$ cat src/rtl/pipe_pkg.sv
// pipe_pkg: shared defaults and stage indices for the pipeline controller
package pipe_pkg;
  localparam int NUM_STAGES_DEF = 5;
  localparam int XLEN_DEF       = 32;
  localparam int PC_STEP_DEF    = 4;
  localparam int STG_IF         = 0;
  localparam int STG_ID         = 1;
  localparam int STG_EX         = 2;
  localparam int STG_MEM        = 3;
  localparam int STG_WB         = 4;
endpackage

$ cat src/rtl/pc_gen.sv
// pc_gen: fetch PC register with redirect/advance/hold next-PC mux
module pc_gen
  import pipe_pkg::*;
#(
  parameter int XLEN    = XLEN_DEF,
  parameter int PC_STEP = PC_STEP_DEF
) (
  input  logic            clk_i,
  input  logic            rst_ni,
  input  logic [XLEN-1:0] boot_addr_i,
  input  logic            flush_i,
  input  logic [XLEN-1:0] redirect_pc_i,
  input  logic            advance_i,
  output logic [XLEN-1:0] pc_o
);
  logic [XLEN-1:0] r_pc;
  logic [XLEN-1:0] w_pc_nxt;
  always_comb w_pc_nxt = flush_i ? redirect_pc_i : advance_i ? r_pc + XLEN'(PC_STEP) : r_pc;
  always_ff @(posedge clk_i) r_pc <= !rst_ni ? boot_addr_i : w_pc_nxt;
  assign pc_o = r_pc;
endmodule

$ cat src/rtl/pipe_ctrl.sv
// pipe_ctrl: in-order pipeline hold/flush/valid control with fetch PC and retire counter
module pipe_ctrl
  import pipe_pkg::*;
#(
  parameter int NUM_STAGES = NUM_STAGES_DEF,
  parameter int XLEN       = XLEN_DEF,
  parameter int PC_STEP    = PC_STEP_DEF,
  localparam int SW        = $clog2(NUM_STAGES)
) (
  input  logic                  clk_i,
  input  logic                  rst_ni,
  input  logic [XLEN-1:0]       boot_addr_i,
  input  logic [NUM_STAGES-1:0] stall_req_i,
  input  logic                  flush_req_i,
  input  logic [SW-1:0]         flush_stage_i,
  input  logic [XLEN-1:0]       redirect_pc_i,
  input  logic                  fetch_ack_i,
  output logic                  fetch_req_o,
  output logic [XLEN-1:0]       fetch_pc_o,
  output logic [NUM_STAGES-1:0] stage_valid_o,
  output logic [NUM_STAGES-1:0] stage_en_o,
  output logic [NUM_STAGES-1:0] flush_o,
  output logic [63:0]           instret_o
);
  localparam int N = NUM_STAGES;
  logic [N-1:0]  r_valid;
  logic          r_started;
  logic [63:0]   r_instret;
  logic [N-1:0]  w_hold;
  logic [N-1:0]  w_flush;
  logic [N-1:0]  w_valid_nxt;
  logic [SW-1:0] w_fs;
  logic          w_fire;
  // a held stage only backs up its predecessor if it actually holds an instruction
  always_comb begin
    w_fs = (flush_stage_i > SW'(N-2)) ? SW'(N-2) : flush_stage_i;
    w_hold = '0;
    w_hold[N-1] = stall_req_i[N-1];
    for (int k = N-2; k >= 0; k--) w_hold[k] = stall_req_i[k] | (w_hold[k+1] & r_valid[k+1]);
    for (int k = 0; k < N; k++) w_flush[k] = flush_req_i & (SW'(k) <= w_fs);
  end
  assign fetch_req_o = r_started & !w_hold[STG_IF] & !flush_req_i;
  assign w_fire      = fetch_req_o & fetch_ack_i;
  // the stage just above a flushed one takes a bubble instead of the killed instruction
  always_comb begin
    w_valid_nxt = '0;
    w_valid_nxt[0] = w_flush[0] ? 1'b0 : w_hold[0] ? r_valid[0] : w_fire;
    for (int k = 1; k < N; k++)
      w_valid_nxt[k] = w_flush[k] ? 1'b0 : w_hold[k] ? r_valid[k] :
                       (r_valid[k-1] & !w_hold[k-1] & !w_flush[k-1]);
  end
  always_ff @(posedge clk_i) begin
    if (!rst_ni) begin
      r_valid   <= '0;
      r_started <= 1'b0;
      r_instret <= '0;
    end else begin
      r_valid   <= w_valid_nxt;
      r_started <= 1'b1;
      r_instret <= r_instret + 64'(r_valid[N-1] & !w_hold[N-1]);
    end
  end
  pc_gen #(.XLEN(XLEN), .PC_STEP(PC_STEP)) u_pc_gen (
    .clk_i        (clk_i),
    .rst_ni       (rst_ni),
    .boot_addr_i  (boot_addr_i),
    .flush_i      (flush_req_i),
    .redirect_pc_i(redirect_pc_i),
    .advance_i    (w_fire),
    .pc_o         (fetch_pc_o)
  );
  assign stage_valid_o = r_valid;
  assign stage_en_o    = ~w_hold | w_flush;
  assign flush_o       = w_flush;
  assign instret_o     = r_instret;
endmodule
$ cat config.mk
export PLATFORM = ihp-sg13g2
export DESIGN_NAME = pipe_ctrl
export DESIGN_NICKNAME = d
export VERILOG_FILES = /design/src/rtl/pipe_pkg.sv /design/src/rtl/pc_gen.sv /design/src/rtl/pipe_ctrl.sv
export SDC_FILE = /design/constraint.sdc
export NUM_CORES = 1
export LEC_CHECK = 0
export ABC_AREA = 1
export BUFFER_PORTS_ARGS = -buffer_cell sg13g2_buf_2
export CAP_MARGIN = 10
export CELL_PAD_IN_SITES_DETAIL_PLACEMENT = 1
export CELL_PAD_IN_SITES_GLOBAL_PLACEMENT = 2
export CORE_AREA = 18 18 207 210
export DETAILED_ROUTE_END_ITERATION = 10
export DIE_AREA = 0 0 225 228
export PLACE_DENSITY_LB_ADDON = 0.1
export SLEW_MARGIN = 20
export SYNTH_ARGS = -nofsm -noshare
export SYNTH_HDL_FRONTEND = slang
export SYNTH_HIERARCHICAL = 1
export SYNTH_SLANG_ARGS = --single-unit
$ cat constraint.sdc
create_clock -name clk_i -period 2.3 [get_ports clk_i]
set_clock_uncertainty 0.05 [all_clocks]
set_input_delay 0.115 -clock clk_i [delete_from_list [all_inputs] [get_ports clk_i]]
set_output_delay 0.115 -clock clk_i [all_outputs]
set_load 0.01 [all_outputs]
=== Word level (Yosys, flattened, before mapping) ===
Cells that the tools add are included.

* Flip-flop bits (word level): 102
* Input bits: 76
* Output and inout port bits: 112
* Logic and storage cells: 62

* Add/subtract/negate cells: 2
* Order comparisons: 5
* Eq/ne operators: 1
* Multiplexer cells: 5
* Bitwise logic cells: 27
* Reductions and logical operators: 14

{| class="wikitable"
|+ Operator list
! operator !! number
|-
| 32-bit two-way mux || 3
|-
| 64-bit by 1-bit adder with 64-bit output || 1
|-
| 32-bit by 3-bit adder with 32-bit output, second input constant || 1
|-
| 1-bit AND || 20
|-
| 2-bit OR reduction || 5
|-
| 1-bit logical NOT || 9
|-
| 2-bit by 3-bit less-or-equal comparator with 1-bit output, first input constant || 2
|-
| 5-bit inverter || 1
|-
| 5-bit OR || 1
|-
| 1-bit OR || 4
|-
| 3-bit by 2-bit > comparator with 1-bit output, second input constant || 1
|-
| 1-bit by 3-bit less-or-equal comparator with 1-bit output, first input constant || 1
|-
| 3-bit less-or-equal comparator, first input constant || 1
|-
| 3-bit two-way mux || 1
|-
| 3-bit by 1-bit inequality test with 1-bit output, second input constant || 1
|-
| 1-bit two-way mux || 1
|-
| 1-bit inverter || 1
|}

=== Longest topological paths before layout ===
Gate-level depths: netlist of run 1.

* Depth in word-level cells: 15
* Depth in mapped cells: 19
* Mapped depth without buffers: 19

=== By module ===
Netlist of run 1, hierarchy kept.

{| class="wikitable"
|+ Modules (own cells, without submodules)
! module !! instances !! cells each !! area an instance (um^2) !! seq. area each (um^2)
|-
| pipe_ctrl || 1 || 456 || 6620.7 || 3429.2
|-
| pc_gen || 1 || 256 || 3591.5 || 1567.6
|}

=== Worst setup path before layout of run 1 ===
Ideal clock, no wire load.

* Path kind: register to register
* Start: reg u_pc_gen.r_pc[2], in the netlist u_pc_gen/pc_o[2]
* End: reg u_pc_gen.r_pc[30], in the netlist u_pc_gen/pc_o[30]
* Library setup time: 0.123 ns
* Arrival time: 2.218 ns
* Data required time: 2.127 ns
* Slack: -0.091 ns
* Stages on the path, launching flop included: 15
* Buffers on the path: 0
* Clock period less this slack: 2.391 ns
* Path through: dfrbpq_1 nand3_1 nor3_2 nand4_1 nor3_2 nand4_1 nor3_2 nand4_1 nor3_2 nand4_1 nor3_2 nand3_1 nand2b_2 nand3_1 a21oi_1

* Longest elaborated chain between the ends: 4

{| class="wikitable"
|+ Ends and longest elaborated chain
! what !! line !! source
|-
| start, declared || pc_gen.sv:16 || <nowiki>logic [XLEN-1:0] r_pc;</nowiki>
|-
| start signal, assigned || pc_gen.sv:19 || <nowiki>always_ff @(posedge clk_i) r_pc <= !rst_ni ? boot_addr_i : w_pc_nxt;</nowiki>
|-
| 32-bit by 3-bit adder with 32-bit output || pc_gen.sv:18 || <nowiki>always_comb w_pc_nxt = flush_i ? redirect_pc_i : advance_i ? r_pc + XLEN'(PC_STEP) : r_pc;</nowiki>
|-
| 32-bit two-way mux (2 in series) || pc_gen.sv:18 ||
|-
| 32-bit two-way mux || pc_gen.sv:19 ||
|}

No other way between the ends. The select of a mux whose other input is x is not followed.
A chain may end at the register's enable or synchronous reset.

=== Worst setup path in the final report of run 1 ===
* Start: reg u_pc_gen.r_pc[3], in the netlist u_pc_gen/pc_o[3]
* End: reg u_pc_gen.r_pc[3], in the netlist u_pc_gen/pc_o[3]

Same word-level chain as after synthesis.

==> results.yml, run 1 <==
clocking:
  clk_latency_ps: 300
  path_clk_slew_ps: 30
  cts_buffer_depth: 2
  cts_tree: "built"
  cts-htree-levels: 4
  cts_buffers: 17
  cts.sinks: 102
  cts-root-buf: "buf_8"
worst_setup_path:
  cp.required_ps: 2420
  cp-startpoint: "u_pc_gen/pc_o[3]"
  crit_fanout: 5
  slowest_stage: "dfrbpq_2"
  worstRegToRegCells: 28
  cp_data_arrival_time_ps: 2470
  rr_startpoint: "u_pc_gen/pc_o[3]"
  worstReg2RegEnd: "u_pc_gen/pc_o[3]"
  startpoint_type: "flip-flop"
  crit_top_cell: "buf_1"
  critPathCapture: "u_pc_gen/pc_o[3]"
  crit_type: "flip-flop to flip-flop"
  r2r_slack_ps: -40
  crit_path_max_incr_delay_ps: 210
  crit_path_end_kind: "flip-flop"
final_layout:
  diodes: 0
  drive_above_1_share_pct: 25.9
  final_core_util_pct: 42.3
  area_growth_pct: 47.6
  fin_nets: 1232
  fillCellCount: 2644
drt:
  vias: 5978
  ant_nets: 0
  dr_wl_metal4_um: 662
  drc: 0
  wl_um: 29600
  dr.first_iter.drc_count: 258
  wl_metal2_um: 16100
  vias_per_cell: 5.14
  wl_metal3_um: 12900
  wl_per_cell_um: 25.4
  drt_first_pass_iters: 4
floorplan:
  die_y_um: 228
  initial_core_util_pct: 28.6
  pin_count: 188
  taps: 0
  core_sq_um: 35700
  die_w_um: 225
  dieArea_sq_um: 51300
  rows: 50
global_routing:
  grt_usage_pct: 7.38
  antenna_found_initial: 0
  grt_max_degree: 17
  grt_pass1_vias: 6248
  grt_pass1_wl_um: 43100
  gr-total-overflow: 0
timing:
  worst_pin_slew_ps: 259
  rsz0062_at_grt: "true"
  finalHoldViolations: 0
  setup_slack_ps: -42.9
  maxSlewViolCount: 0
  fmaxAchievable_mhz: 427
  drv_fanout: 1
  finalSetupViolCount: 1
  fin_crit_sh_pct: 102
  finalSetupTns_ps: -42.9
  layout_min_cycle_time_ps: 2340
  slew_headroom_pct: 89.7
logic_synthesis:
  synth_cell_types: 31
  synth-seq-area-share_pct: 48.9
  synth.most_common_cell: "inv_1"
  synth_common_cells: "inv_1 (126), dfrbpq_1 (102), nand2_1 (94)"
  synthCells: 712
  mappedNetlistArea_sq_um: 10200
  syn-mean-instance-area_sq_um: 14.3
  synthFlopType: "dfrbpq_1"
  netlist.area_leader.share_pct: 48.9
  synth-seq-cells: 102
  yosysTopAreaCell: "dfrbpq_1"
  synth_warnings: 4
  synth.top_cells.by_area: "dfrbpq_1 (49%), inv_1 (6.7%), nand2_1 (6.7%)"
pwr:
  p_comb_share_pct: 9.2
  pwr-share-clk_pct: 35.5
  netSwitchingFraction_pct: 18.1
  seq_power_share_pct: 55.3
  power_switching_w: 0.000822
  irDropWorstVdd_mv: 8.58
  power_density_nw_per_um2: 301
  internal-power_w: 0.00372
  leakagePower_nw: 1250
placed_design:
  gp_congestion: 0.550
  dp_hpwl_um: 23200
  port_buffers: 186
status:
  status: "finished with violations"
  violations: "fanout limit, setup timing"
flow_run:
  maxCapViolations: 0
worst_hold_path:
  min_path_type: "input pin to flip-flop"
## worst max-delay path: cells and delay by family (launching register included)
family / cells / cell delay, ps
buf+inv: 26 / 1850
flops: 1 / 210
compound gates: 1 / 60
simple gates: 1 / 40
## how the worst min path moves through the flow
stage | from | to | slack, ps | depth (start not counted)
3_3_place_gp | instret_o[62] | instret_o[62] | 240 | 2
5_1_grt | boot_addr_i[14] | u_pc_gen/pc_o[14] | 0.09 | 3
3_5_place_dp | instret_o[31] | instret_o[31] | 250 | 2
4_1_cts | redirect_pc_i[15] | u_pc_gen/pc_o[15] | 0.3 | 3
2_1_floorplan | rst_ni | r_started | 100 | 0
6_report | redirect_pc_i[15] | u_pc_gen/pc_o[15] | 20 | 3
## timing repair
item                                   CTS  global route
setup endpoints to repair                3            41
resized for setup                        1            63
hold buffers                            31             1
setup buffers                            1            61
pin swaps                                1            21
endpoints found under the hold margin   19             1
## through the flow
step	hold WS (ps)	cell area (sq um)	power (W)	worst slack (ps)	std cells
floorplan	97.2	10900	0.00269	-61.4	812
global placement	245	13000	0.00288	-2.50	1043
detailed placement	248	13000	0.00288	-36.9	1043
CTS	0.280	14300	0.00455	13.6	1102
global route	0.0892	15100	0.00471	-185	1164
finish	19.5	15100	0.00454	-42.9	1164
## sequential cells by signal, summed over array words and instances (netlist names)
name / count
r_started: 1
u_pc_gen/pc_o: 32
stage_valid_o: 5
instret_o: 64
## per-layer routing
metal   part of all wire (%)  vias to the layer above  GRT usage, %
Metal1                     -                     3271             -
Metal5                     0                        -             0
Metal3                    43                       62          12.0
Metal2                    54                     2645          18.3
Metal4                   2.2                        0             0
## area by class of cell
| type | instances | area (sq um) | share of cell area [%] |
|---|---|---|---|
| sequential | 102 | 5010 | 33.2 |
| multi-input combinational | 452 | 4520 | 30.0 |
| timing repair buffer | 349 | 3260 | 21.6 |
| clock buffer | 17 | 749 | 4.97 |
| tie | 103 | 748 | 4.96 |
| inverter | 131 | 737 | 4.89 |
| clock inverter | 10 | 54.4 | 0.361 |
## power by group through the flow
stage / logic, W / clock network [W] / registers [W]
after floorplan: 0.000155 / 0 / 0.00254
after global placement: 0.000345 / 0 / 0.00253
after detailed placement: 0.000343 / 0 / 0.00253
after CTS: 0.000379 / 0.00166 / 0.00251
after global routing: 0.000464 / 0.00173 / 0.00252
final: 0.000416 / 0.00161 / 0.00251
## cell families (layout without fill, tap and decap cells)
| logic type | count (synthesis) | in the layout | share of synthesized area (%) |
|---|---|---|---|
| XOR/XNOR | 13 | 13 | 1.85 |
| AO/OA/AOI/OAI | 100 | 100 | 11.0 |
| AND/OR/NAND/NOR | 339 | 339 | 28.9 |
| buffers and inverters | 155 | 507 | 9.03 |
| other | 3 | 103 | 0.213 |
| flip-flops | 102 | 102 | 48.9 |
## cells in the final DEF (no fill, tap or decap), drive strengths merged
cell	n
a21oi	32
a221oi	30
a22oi	29
and2	6
and3	1
buf	334
dfrbpq	102
dlygate4sd3	32
inv	141
nand2	97
nand2b	5
nand3	53
nand4	17
nor2	72
nor2b	5
nor3	79
nor4	4
o21ai	9
tiehi	102
tielo	1
xnor2	10
xor2	3
(Power assumes the default switching activity.)
==> run 2, diff against run 1 <==
Settings changed: CELL_PAD_IN_SITES_DETAIL_PLACEMENT 1 to unset, CELL_PAD_IN_SITES_GLOBAL_PLACEMENT 2 to unset, CORE_AREA 18 18 207 210 to 18 18 165 168, DIE_AREA 0 0 225 228 to 0 0 183 186.
==> run 2 against run 1 <==
The flow finishes with violations (fanout limit). Power is 1.5% lower. Die area shrank 34%. Combinational power fell by 15%. Via count shrank 1.4%. Cell count decreased by 1.9%. Core utilization rose by 26 points. Count of clock-buffer cells in the layout increased by 5. Highest routed layer unchanged.
==> results.yml, run 2 (synthesized netlist as in run 1, its figures left out) <==
final_layout:
  layout_common_cells: "buf_2 (200), inv_1 (132), buf_1 (107)"
  register_area_sq_um: 5010
  final_area_sq_um: 14700
  final_core_util_pct: 68.0
  fillCellCount: 1146
  fin_nets: 1205
  multi_input_area_sq_um: 4450
  largest_register_ffs: 64
  area_growth_pct: 43.6
  drive_above_1_share_pct: 25.5
  diodes: 0
  fin_cells: 1142
  mostFrequentLayoutCell: "buf_2"
clocking:
  cts_buffers: 17
  cts_buffer_depth: 2
  path_clk_slew_ps: 30
  cts.sinks: 102
  cts-root-buf: "buf_8"
  clk_latency_ps: 300
  cts_tree: "built"
  cts-htree-levels: 4
worst_setup_path:
  r2r_slack_ps: 10
  cp.required_ps: 2420
  crit_fanout: 4
  crit_type: "flip-flop to flip-flop"
  cp_data_arrival_time_ps: 2410
  crit_chain: "nand3_1 -> nor3_2 -> nand4_1 -> buf_2 -> nor3_2 -> buf_1 -> nand4_1 -> nor2_2 -> buf_2 -> nand2b_2 -> nor2_2 -> nand2_2 -> nor2_2 -> inv_2 -> nor2_2 -> inv_2 -> nor2_2 -> inv_4 -> nor4_2 -> and2_1 -> nor3_2"
  crit_path_max_incr_delay_ps: 180
  crit_top_cell: "nor2_2"
  startpoint_type: "flip-flop"
  crit_path_end_kind: "flip-flop"
  slowest_stage: "dfrbpq_2"
timing:
  drv_fanout: 1
  layout_min_cycle_time_ps: 2290
  finalSetupViolCount: 0
  fin_crit_sh_pct: 99.5
  hold_ws_ps: 16.6
  rsz0062_at_grt: "true"
  slew_headroom_pct: 87.2
  finalSetupTns_ps: 0
  worst_pin_slew_ps: 320
  maxSlewViolCount: 0
  finalHoldViolations: 0
  fmaxAchievable_mhz: 437
global_routing:
  grt_pass1_vias: 5883
  grt_usage_pct: 9.64
  antenna_found_initial: 0
  grt.metal2_usage_pct: 25.2
  grt_max_degree: 17
  use_metal3_pct: 14.3
  metal4_usage_pct: 0.418
  gr-total-overflow: 0
  grt_busiest_layer: "Metal2"
  grt_pass1_wl_um: 37900
pwr:
  leakagePower_nw: 508
  irDropWorstVdd_mv: 5.48
  power_density_nw_per_um2: 305
drt:
  vias: 5897
  wl_per_cell_um: 21.6
  dr_wl_metal4_um: 656
  drc: 0
  ant_nets: 0
  wl_um: 24600
  drt_first_pass_iters: 4
  vias_per_cell: 5.16
  wl_metal2_um: 13600
  wl_metal3_um: 10300
  dr.first_iter.drc_count: 272
placed_design:
  dp_hpwl_um: 19400
  placed_cells: 1032
  dpl_cell_area_sq_um: 12900
  port_buffers: 186
  gp_congestion: 0.518
floorplan:
  initial_core_util_pct: 47.3
  die_w_um: 183
  rows: 39
  die_y_um: 186
  core_sq_um: 21600
  dieArea_sq_um: 34000
  pin_count: 188
  taps: 0
status:
  violations: "fanout limit"
  status: "finished with violations"
flow_run:
  maxCapViolations: 0
worst_hold_path:
  min_path_type: "input pin to flip-flop"
## run 2: worst paths after layout
path                      endpoint              from  cells past startpoint
hold / removal    u_pc_gen/pc_o[0]    boot_addr_i[0]                      3
setup reg to reg     instret_o[51]  stage_valid_o[4]                     21
hold reg to reg      instret_o[27]     instret_o[27]                      2
setup / recovery     instret_o[51]  stage_valid_o[4]                     21
## run 2: final cells by class
class | count | area share (%)
Sequential cell | 102 | 34.1
Multi-Input combinational cell | 452 | 30.3
Timing Repair Buffer | 322 | 19.7
Clock buffer | 22 | 5.35
Tie cell | 103 | 5.10
Inverter | 131 | 5.02
Clock inverter | 10 | 0.371
## run 2: worst max-delay path, delay by kind of cell, from the launching register on
family | cells | cell delay (ps)
and+or+nand+nor | 15 | 1490
DFF | 1 | 180
buffers and inverters | 6 | 450
## run 2: what timing repair did
action	CTS	global route
pin swaps	13	28
gates cloned	0	0
gates resized for setup	6	48
hold buffers	18	0
hold endpoints to repair	14	0
setup buffers	38	29
setup endpoints to repair	6	46
## run 2: stage by stage
stage | total power [W] | setup slack (ps)
floorplan | 0.00269 | -61.4
global placement | 0.00286 | -52.7
detailed placement | 0.00286 | -133
CTS | 0.00450 | 0.487
global route | 0.00462 | -157
finish | 0.00447 | 12.2
## run 2: per-layer routing
metal,part of all wire (%),up-vias
Metal2,55,2577
Metal5,0,-
Metal4,2.7,0
Metal3,42,92
Metal1,-,3228
## run 2: where the power goes
part | switching [W] | total (W) | internal, W
clock network | 0.000534 | 0.00161 | 0.00108
registers | 0.0000350 | 0.00251 | 0.00247
logic | 0.000201 | 0.000352 | 0.000151
total | 0.000770 | 0.00447 | 0.00370
==> run 3, diff against run 2 <==
Settings changed: CTS_CLUSTER_DIAMETER set to 150.
Clock period 2.3 ns to 1.9 ns, I/O delays scaled along.
==> run 3 against run 2 <==
The run ends with fanout limit, setup timing unresolved. Die area is the same. Global-route usage grew 1.3 points. Non-clock buffer count rose by 83. Core utilization grew 5.6 points. Sequential share of layout area down 2.6 points. First-iteration DRC count grew 93%. Largest power group unchanged.
==> results.yml, run 3 (synthesized netlist as in run 1, its figures left out) <==
status:
  status: "finished with violations"
  violations: "fanout limit, setup timing"
timing:
  finalHoldViolations: 0
  fmaxAchievable_mhz: 437
  hold_ws_ps: 10.5
  worst_pin_slew_ps: 253
  fin_crit_sh_pct: 120
  layout_min_cycle_time_ps: 2290
  maxSlewViolCount: 0
  slew_headroom_pct: 89.9
  drv_fanout: 1
  setup_slack_ps: -388
  rsz0062_at_grt: "true"
  finalSetupViolCount: 47
clocking:
  cts_tree: "built"
  clk_latency_ps: 300
  cts_buffer_depth: 2
  path_clk_slew_ps: 30
  cts.sinks: 102
  cts-htree-levels: 4
  cts_buffers: 17
  cts-root-buf: "buf_8"
final_layout:
  fin_nets: 1288
  diodes: 0
  area_growth_pct: 55.4
  drive_above_1_share_pct: 28.4
  layout_common_cells: "buf_2 (216), buf_1 (132), inv_1 (127)"
  final_core_util_pct: 73.5
  mostFrequentLayoutCell: "buf_2"
  fin_cells: 1224
  fillCellCount: 1014
  largest_register_ffs: 64
placed_design:
  placed_cells: 1085
  dp_hpwl_um: 20200
  port_buffers: 186
  gp_congestion: 0.521
drt:
  dr.first_iter.drc_count: 526
  drc: 0
  drt_first_pass_iters: 4
  wl_per_cell_um: 22.4
  vias: 6401
  vias_per_cell: 5.23
  wl_um: 27400
  ant_nets: 0
floorplan:
  pin_count: 188
  dieArea_sq_um: 34000
  die_y_um: 186
  initial_core_util_pct: 47.3
  die_w_um: 183
  taps: 0
  rows: 39
  core_sq_um: 21600
pwr:
  power_switching_w: 0.000972
  netSwitchingFraction_pct: 17.6
  power_density_nw_per_um2: 347
  internal-power_w: 0.00454
  pwr-share-clk_pct: 35.5
  seq_power_share_pct: 55.1
  irDropWorstVdd_mv: 12.2
  p_comb_share_pct: 9.5
  leakagePower_nw: 461
worst_setup_path:
  crit_path_end_kind: "flip-flop"
  slowest_stage: "dfrbpq_2"
  cp.required_ps: 2020
  crit_top_cell: "nor3_2"
  cp_data_arrival_time_ps: 2410
  crit_type: "flip-flop to flip-flop"
  crit_buf_inv: 3
  cpLargestDelayFamily: "simple AND/OR/NAND/NOR gates"
  crit_fanout: 4
  startpoint_type: "flip-flop"
  r2r_slack_ps: -390
  crit_chain: "nand3_1 -> nor3_2 -> nand4_1 -> buf_2 -> nor3_2 -> nand2_2 -> buf_2 -> nor4_2 -> nand3_1 -> nor2_2 -> inv_2 -> nor2_2 -> nand2_2 -> nor3_2 -> nand2_2 -> nor3_2 -> nor2_1 -> nor3_1"
  crit_path_max_incr_delay_ps: 180
global_routing:
  grt_pass1_wl_um: 42300
  metal4_usage_pct: 0.472
  grt_max_degree: 17
  antenna_found_initial: 0
  use_metal3_pct: 15.8
  grt.metal2_usage_pct: 29.1
  grt_usage_pct: 10.9
  grt_busiest_layer: "Metal2"
  gr-total-overflow: 0
  grt_pass1_vias: 6450
worst_hold_path:
  min_path_type: "input pin to flip-flop"
flow_run:
  maxCapViolations: 0
==> run 3: cell types whose count changed in the layout (fill, tap and decap cells not counted), sizes merged <==
cell | before | now
dlygate4sd3 | 18 | 52
buf | 326 | 374
==> run 3: stage by stage <==
step	cell area, sq um	power (W)	setup slack, ps	setup TNS (ps)
after floorplan	11000	0.00326	-460	-5080
after global placement	13400	0.00348	-300	-6410
after detailed placement	13400	0.00348	-398	-9920
after CTS	15800	0.00553	-333	-10910
after global routing	15900	0.00569	-563	-20780
final	15900	0.00551	-388	-11650
==> run 3: cell type report <==
type | instances | area [sq um] | share of cell area (%)
inverter | 131 | 746 | 4.70
sequential | 102 | 5010 | 31.5
clock inverter | 10 | 54.4 | 0.343
tie | 103 | 748 | 4.71
timing repair buffer | 405 | 3930 | 24.8
multi-input combinational | 452 | 4610 | 29.0
clock buffer | 21 | 778 | 4.90
==> run 3: worst reg2reg max path: cells and delay by family (launching register included) <==
kind	cells	stage delay, ps
buffers and inverters	3	260
DFF	1	180
and+or+nand+nor	15	1680
==> run 3: routing by layer <==
layer / part of all wire, % / up-vias / wire length [um]
Metal5: 0 / - / 0
Metal2: 54 / 2815 / 14900
Metal4: 4.9 / 0 / 1350
Metal3: 41 / 203 / 11200
Metal1: - / 3383 / -
==> run 3: final timing paths <==
path / start / end / cells past startpoint
hold reg to reg: instret_o[31] / instret_o[31] / 2
setup reg to reg: instret_o[0] / instret_o[58] / 18
hold / removal: boot_addr_i[25] / u_pc_gen/pc_o[25] / 3
setup / recovery: instret_o[0] / instret_o[58] / 18
==> run 3: timing repair <==
item | CTS | global route
gates resized for setup | 38 | 59
setup buffers | 103 | 34
hold buffers | 52 | 0
pin swaps | 20 | 41
endpoints found under the hold margin | 32 | 0
setup endpoints to repair | 56 | 77
==> run 3: power by group through the flow <==
stage | clock network, W | registers, W | logic (W)
2_1_floorplan | 0 | 0.00307 | 0.000187
3_3_place_gp | 0 | 0.00306 | 0.000422
3_5_place_dp | 0 | 0.00306 | 0.000425
4_1_cts | 0.00199 | 0.00303 | 0.000503
5_1_grt | 0.00208 | 0.00304 | 0.000571
6_report | 0.00195 | 0.00303 | 0.000523
